### src/rtl/uart_mem_array.sv
`default_nettype none
// ============================================================================
// Module   : uart_mem_array
// Brief    : UART datapath register-file memory. It has a registered read with a
//            valid strobe, a one-word-per-cycle clear sweep and address range
//            checking. Define UART_MEM_BYPASS_EN to get write-first forwarding
//            when a read and a write hit the same address in the same cycle.
// Revision : 1.0 - initial release
// ============================================================================
module uart_mem_array #(
    parameter int DATA_W = 8,
    parameter int DEPTH  = 16,
    parameter int ADDR_W = $clog2(DEPTH)
) (
    input  logic              clk,
    input  logic              rst,
    input  logic              wr_en,
    input  logic [ADDR_W-1:0] wr_addr,
    input  logic [DATA_W-1:0] wr_data,
    input  logic              rd_en,
    input  logic [ADDR_W-1:0] rd_addr,
    output logic [DATA_W-1:0] rd_data,
    output logic              rd_valid,
    output logic              addr_err,
    input  logic              clr,
    output logic              busy
);

    typedef enum logic [0:0] {
        ST_CLEAR = 1'b0,
        ST_IDLE  = 1'b1
    } state_t;

    localparam logic [ADDR_W-1:0] C_LAST_ADDR = ADDR_W'(DEPTH - 1);

    state_t              state_q, state_d;
    logic [ADDR_W-1:0]   clr_ptr_q, clr_ptr_d;
    logic [DATA_W-1:0]   rd_data_q, rd_data_d;
    logic                rd_valid_q, rd_valid_d;
    logic                addr_err_q, addr_err_d;

    logic [DATA_W-1:0]   mem_q [DEPTH];

    logic                w_mem_we;
    logic [ADDR_W-1:0]   w_mem_waddr;
    logic [DATA_W-1:0]   w_mem_wdata;
    logic                w_wr_in_range;
    logic                w_rd_in_range;

    // DEPTH need not be a power of two, so compare in a wide domain.
    assign w_wr_in_range = (32'(wr_addr) < 32'(DEPTH));
    assign w_rd_in_range = (32'(rd_addr) < 32'(DEPTH));

    always_comb begin
        state_d     = state_q;
        clr_ptr_d   = clr_ptr_q;
        rd_data_d   = rd_data_q;
        rd_valid_d  = 1'b0;
        addr_err_d  = 1'b0;
        w_mem_we    = 1'b0;
        w_mem_waddr = clr_ptr_q;
        w_mem_wdata = '0;

        case (state_q)
            ST_CLEAR: begin
                w_mem_we = 1'b1;
                if (clr_ptr_q == C_LAST_ADDR) begin
                    state_d   = ST_IDLE;
                    clr_ptr_d = '0;
                end else begin
                    clr_ptr_d = clr_ptr_q + ADDR_W'(1);
                end
            end
            ST_IDLE: begin
                if (wr_en) begin
                    if (w_wr_in_range) begin
                        w_mem_we    = 1'b1;
                        w_mem_waddr = wr_addr;
                        w_mem_wdata = wr_data;
                    end else begin
                        addr_err_d = 1'b1;
                    end
                end
                if (rd_en) begin
                    rd_valid_d = 1'b1;
                    if (w_rd_in_range) begin
                        rd_data_d = mem_q[rd_addr];
`ifdef UART_MEM_BYPASS_EN
                        if (wr_en && (wr_addr == rd_addr)) begin
                            rd_data_d = wr_data;
                        end
`endif
                    end else begin
                        rd_data_d  = '0;
                        addr_err_d = 1'b1;
                    end
                end
                // Requests in the same cycle as clr are still served above.
                if (clr) begin
                    state_d   = ST_CLEAR;
                    clr_ptr_d = '0;
                end
            end
            default: begin
                state_d   = ST_CLEAR;
                clr_ptr_d = '0;
            end
        endcase
    end

    always_ff @(posedge clk or negedge rst) begin
        if (!rst) begin
            state_q    <= ST_CLEAR;
            clr_ptr_q  <= '0;
            rd_data_q  <= '0;
            rd_valid_q <= 1'b0;
            addr_err_q <= 1'b0;
        end else begin
            state_q    <= state_d;
            clr_ptr_q  <= clr_ptr_d;
            rd_data_q  <= rd_data_d;
            rd_valid_q <= rd_valid_d;
            addr_err_q <= addr_err_d;
        end
    end

    // Storage is deliberately unreset; the sweep zeroes it after reset.
    always_ff @(posedge clk) begin
        if (w_mem_we) begin
            mem_q[w_mem_waddr] <= w_mem_wdata;
        end
    end

    assign rd_data  = rd_data_q;
    assign rd_valid = rd_valid_q;
    assign addr_err = addr_err_q;
    assign busy     = (state_q == ST_CLEAR);

endmodule
`default_nettype wire

### config.mk
export PLATFORM = asap7
export DESIGN_NAME = uart_mem_array
export DESIGN_NICKNAME = d
export VERILOG_FILES = /design/src/rtl/uart_mem_array.sv
export SDC_FILE = /design/constraint.sdc
export NUM_CORES = 1
export LEC_CHECK = 0
export ABC_CLOCK_PERIOD_IN_PS = 280
export BUFFER_PORTS_ARGS = -buffer_cell BUFx4_ASAP7_75t_R
export CAP_MARGIN = 40
export CORE_MARGIN = 1.2
export CORE_UTILIZATION = 60
export CORNER = BC
export DETAILED_ROUTE_END_ITERATION = 8
export HOLD_SLACK_MARGIN = 2.0
export PLACE_DENSITY = 0.8
export SETUP_SLACK_MARGIN = 40.0
export SKIP_CTS_REPAIR_TIMING = 1
export SYNTH_ARGS = -nofsm -noshare
export SYNTH_HDL_FRONTEND = slang
export SYNTH_SLANG_ARGS = --single-unit
export TNS_END_PERCENT = 10
### constraint.sdc
# times in ps, capacitances in fF
create_clock -name clk -period 280 [get_ports clk]
set_input_delay 14 -clock clk [delete_from_list [all_inputs] [get_ports clk]]
set_output_delay 14 -clock clk [all_outputs]
set_load 1 [all_outputs]
==> results by group, run 1 <==
Yosys
  – Ys flop type: DFFHQNx1
  – YS warnings: 1
  – Mapped Area: 102.4 µm²
  – Count leader, synth: NAND2x1
  – Leading area contributor after synthesis: DFFHQNx1
  – Syn_area_per_cell: 0.1354 µm²
  – Synth cell types: 33
  – Ranking of synthesized cells by area: DFFHQNx1, NAND2x1, OA21x2
  – FF+latch count, synth: 142
  – Post-synth top area share: 0.3647
  – Async S/R FF share, synth: 0.09859
  – Cells after Synth: 756
  – Post-synth top cells: NAND2x1, OA21x2, DFFHQNx1
  – Seq/Total Area, Yosys: 0.4165

Route
  – DRC: 0
  – Drt first pass iters: 4
  – Via count: 6728
  – Drt total wl: 2103 µm
  – ANT nets after route: 0
  – Avg WL per Cell: 2.371 µm
  – Drt via density: 7.585
  – Detailed Route Iter0 Violations: 191

Critical path
  – Crit Path Max Fanout: 13
  – R2r setup slk: 54 ps
  – Worst endpoint required time: 332 ps
  – CP Launch Type: flip-flop
  – WS Path Type: flip-flop to flip-flop
  – WP data arrival: 278 ps
  – CP endpoint kind: flip-flop

Timing
  – Clk_skew: 5.229 ps
  – Setup violators final: 0
  – Maximum clock rate: 4429 MHz
  – Post-layout worst setup margin: 54.24 ps
  – Max Slew Vio Count: 0
  – Setup_tns: 0 ps
  – Period minus WS final: 225.8 ps
  – RSZ-0062 raised after global routing: no
  – Worst Tran Pin Value: 104.4 ps
  – Slew HR: 0.6739
  – Fin crit share: 0.8063
  – Minimum hold slack: 7.054 ps
  – Final hold violation count: 0

Placed design
  – GP Congestion: 0.5570
  – Pre-CTS setup slack: 55.53 ps
  – Placed Area: 101.6 µm²
  – # port buffers: 30
  – Dpl hpwl: 1300 µm

Power and ir drop
  – Pint: 3.144 mW
  – Leak: 66.69 nW
  – Comb power frac: 0.380
  – Max IR drop VDD: 10030 µV
  – Pwr dens: 41690 nW/µm²
  – Clock power share: 0.200
  – Sequential share of power: 0.420
  – Total net switching power: 1.384 mW
  – Sw frac: 0.3056

Floorplan
  – Rows: 47
  – Die Span Y: 15.46 µm
  – Die Wd: 15.46 µm
  – Area of the core: 165.1 µm²
  – Ports: 32
  – Die area: 239.0 µm²
  – Initial Utilization: 0.6198

Clocking
  – Clock root cell: BUFx4
  – CTS Buffer Depth: 2
  – CTS tree: done
  – H-tree levels: 4
  – Num CTS Buffers: 17
  – Clock Latency Late Sink: 63 ps
  – Clock slew at reported path FFs: 13 ps
  – Clk sinks: 142

Status
  – Outcome: finished, final reports clean

GRT
  – Number of global-route vias before repair: 6134
  – First-pass GRT wire length: 3250 µm
  – Tot GR Track Use: 0.1072
  – Largest net degree at the start of global routing: 42
  – Global route total overflow: 0

Layout
  – Antenna cell count: 0
  – Share of layout cells above drive strength 1: 0.3670
  – Core occupancy in the finished layout: 0.6576
  – # nets final: 801
  – Design area: 108.6 µm²
  – P&R area growth vs syn: 6.110%

Flow run
  – Max-cap viol count: 0

Worst hold path
  – HP Class: primary input to flip-flop
==> cell families (layout without fill, tap and decap cells) <==
logic type	after synthesis	in the layout	share of synthesized area
other cells	2	15	0.0008547
buf+inv	124	148	0.1117
simple gates	271	271	0.2360
compound gates	216	216	0.2333
xor+xnor	1	1	0.001567
flops	142	142	0.4165
==> metrics by stage <==
stage	instances	total power [mW]
6_report	887	4.528
4_1_cts	876	4.516
5_1_grt	887	4.648
3_3_place_gp	844	3.588
3_5_place_dp	844	3.615
2_1_floorplan	769	3.568
==> state kept, by name (all words and copies together) (netlist names) <==
signal,count
clr_ptr_q,4
rd_valid,1
rd_data,8
mem_q,128
state_q,1
==> power by group through the flow <==
stage	sequential (mW)	combinational, mW	clock, mW
CTS	1.90	1.71	0.907
finish	1.90	1.72	0.906
global placement	1.91	1.67	0
floorplan	1.87	1.70	0
detailed placement	1.92	1.69	0
global route	1.92	1.79	0.934
==> worst paths after layout <==
check | startpoint | end | cells past startpoint
worst max-delay path | state_q | mem_q[9][1] | 6
worst min-delay path | rd_en | rd_data[6] | 4
worst max register to register | state_q | mem_q[9][1] | 6
worst min register to register | mem_q[0][3] | mem_q[0][3] | 2
max in group asynchronous | rst | rd_data[2] | 5
min in group asynchronous | rst | rd_data[6] | 5
==> metal layers <==
layer	GRT usage	vias up	wire length, µm
M2	0.2391	3633	737
M5	0.02298	2	40
M7	0	-	0
M6	0	0	0
M3	0.2131	468	1027
M4	0.04774	59	298
M1	-	2566	-
==> worst max-delay path: stages, from the launching register on <==
cell,delay (ps)
DFFASRHQNx1,66
INVx3,24
OA33x2,37
AO21x1,34
BUFx6f,24
NAND2x1,9
OA21x2,17
==> area by class of cell <==
class | instances | area (µm²)
fill | 820 | 56.54
multi-input combinational | 488 | 48.20
sequential | 142 | 42.63
clock buffer | 27 | 5.832
timing repair buffer | 59 | 5.613
tap | 94 | 2.741
inverter | 57 | 2.566
tie | 15 | 0.6561
clock inverter | 5 | 0.3645
==> placed cells by master (no fill, tap or decap), drive strengths merged <==
cell / n
AND2: 3
XNOR2: 1
DFFASRHQN: 14
OR3: 6
OAI21: 3
AND3: 8
OR4: 22
AO22: 8
BUF: 86
NAND2: 224
INV: 62
NOR2: 5
TIEHI: 14
OA211: 42
OR2: 2
AO32: 2
NAND3: 1
AO33: 15
TIELO: 1
DFFHQN: 128
OA31: 1
AO211: 2
OA21: 129
OA33: 1
AO21: 13
No activity file was read; power rests on OpenSTA's default activity.
==> run 2: changes to the inputs <==
ABC_CLOCK_PERIOD_IN_PS = 215   (was 280)
clock period = 215 ps   (was 280 ps; I/O delays follow)
==> run 2 against run 1 <==
Utilization rose by 2.0 points; sequential share of layout area fell by 1.2 points; maximum frequency rose by 14%; hold slack got worse by 2.3 ps; routed wire length fell by 4.2%; count of clock-buffer cells in the layout did not move; global-route usage fell by 0.97 points; cell count rose by 2.5%; register-to-register slack got worse by 38 ps; clock skew fell by 1.2 ps; die area did not move.
==> results by group, run 2 (synthesis gave the netlist of run 1 again) <==
Status
  – Outcome: finished, final reports clean

Timing
  – Maximum clock rate: 5041 MHz
  – RSZ-0062 raised after global routing: yes
  – Final hold violation count: 0
  – Worst Tran Pin Value: 86.04 ps
  – Period minus WS final: 198.4 ps
  – Slew HR: 0.7311
  – Clk_skew: 4.008 ps
  – Max Slew Vio Count: 0
  – Setup_tns: 0 ps
  – Setup violators final: 0
  – Fin crit share: 0.9227

Flow run
  – Max-cap viol count: 0

Layout
  – P&R area growth vs syn: 9.373%
  – Layout Cells excl Fill: 909
  – Antenna cell count: 0
  – # nets final: 824
  – Largest Register: mem_q
  – Commonest non-fill, non-tap cell in the layout: NAND2x1
  – Core occupancy in the finished layout: 0.6778
  – # fillers: 785
  – Share of layout cells above drive strength 1: 0.3939
  – Most frequent cells in the layout: NAND2x1, OA21x2, DFFHQNx1
  – Multi-input logic area: 48.58 µm²
  – Reg area: 42.63 µm²
  – Max reg flops: 128

Clocking
  – CTS tree: done
  – Clock Latency Late Sink: 62 ps
  – H-tree levels: 4
  – Clock slew at reported path FFs: 13 ps
  – CTS Buffer Depth: 2
  – Num CTS Buffers: 17
  – Clk sinks: 142
  – Clock root cell: BUFx4

Critical path
  – Crit Path Max Fanout: 8
  – WS Path Type: flip-flop to flip-flop
  – WP data arrival: 250 ps
  – Worst endpoint required time: 267 ps
  – CP Launch Type: flip-flop
  – CP endpoint kind: flip-flop

Floorplan
  – Die Span Y: 15.46 µm
  – Ports: 32
  – Rows: 47
  – Die Wd: 15.46 µm
  – Die area: 239.0 µm²
  – Initial Utilization: 0.6198
  – Area of the core: 165.1 µm²

GRT
  – Largest net degree at the start of global routing: 47
  – Global route total overflow: 0
  – Number of global-route vias before repair: 6068
  – First-pass GRT wire length: 3019 µm
  – Tot GR Track Use: 0.09751

Route
  – DRC: 0
  – Drt total wl: 2014 µm
  – Wire length on M2: 743 µm
  – Drt first pass iters: 4
  – Detailed Route Iter0 Violations: 217
  – DR WL M3: 967 µm
  – ANT nets after route: 0
  – Via count: 6884
  – Drt via density: 7.573
  – Avg WL per Cell: 2.216 µm
  – Routed M4 length: 262 µm

Power and ir drop
  – Leak: 71.06 nW
  – Max IR drop VDD: 14150 µV
  – Tot Pwr: 6.036 mW
  – Pwr dens: 53920 nW/µm²

Worst hold path
  – HP Class: primary input to flip-flop

Placed design
  – # port buffers: 30
  – Placed insts: 856
  – GP Congestion: 0.5912
  – Dpl hpwl: 1274 µm
==> run 2: per-layer routing <==
layer,track usage,part of all wire,up-vias
M1,-,-,2611
M4,0.02858,0.13,43
M5,0.02450,0.020,0
M3,0.1869,0.48,480
M6,0,0,0
M2,0.2359,0.37,3750
M7,0,0,-
==> run 2: final timing paths <==
kind                             start           to  slack, ps  depth (start not counted)
min in group asynchronous          rst   rd_data[6]          6                          5
max in group asynchronous          rst   rd_data[0]        192                          5
max reg2reg                    state_q  mem_q[9][6]         17                          7
max                            state_q  mem_q[9][6]         17                          7
min                         wr_data[7]  mem_q[5][7]          5                          4
min reg2reg                mem_q[0][2]  mem_q[0][2]         45                          2
==> run 2: report_power, final <==
part / switching, mW / internal (mW) / total, mW
registers: 0.445 / 2.02 / 2.47
logic: 0.971 / 1.38 / 2.35
clock network: 0.404 / 0.816 / 1.22
total: 1.82 / 4.22 / 6.04
==> run 2: final cells by class <==
cell class / count / area share
clock buffers: 27 / 0.05470
clock inverters: 4 / 0.002605
inverters: 57 / 0.02331
multi-input cells: 488 / 0.4340
flip-flops and latches: 142 / 0.3808
well taps: 94 / 0.02449
tie cells: 15 / 0.005861
repair buffers: 82 / 0.07424
==> run 2: worst max-delay path, stage by stage, from the launching register on <==
cell and delay (ps):
DFFASRHQNx1 47, BUFx3 22, OR2x2 20, OA33x2 30, AO21x2 23, BUFx6f 17, NAND2x1 9, OA21x2 16
==> run 2: metrics by stage <==
step / hold slack, ps / area [µm²] / setup WS [ps]
final: 4.705 / 111.9 / 16.62
after global routing: 3.670 / 111.9 / 13.83
after floorplan: -6.154 / 102.9 / 16.55
after global placement: 20.03 / 103.2 / 16.50
after CTS: -50.54 / 109.7 / 15.20
after detailed placement: 19.92 / 103.2 / 12.68
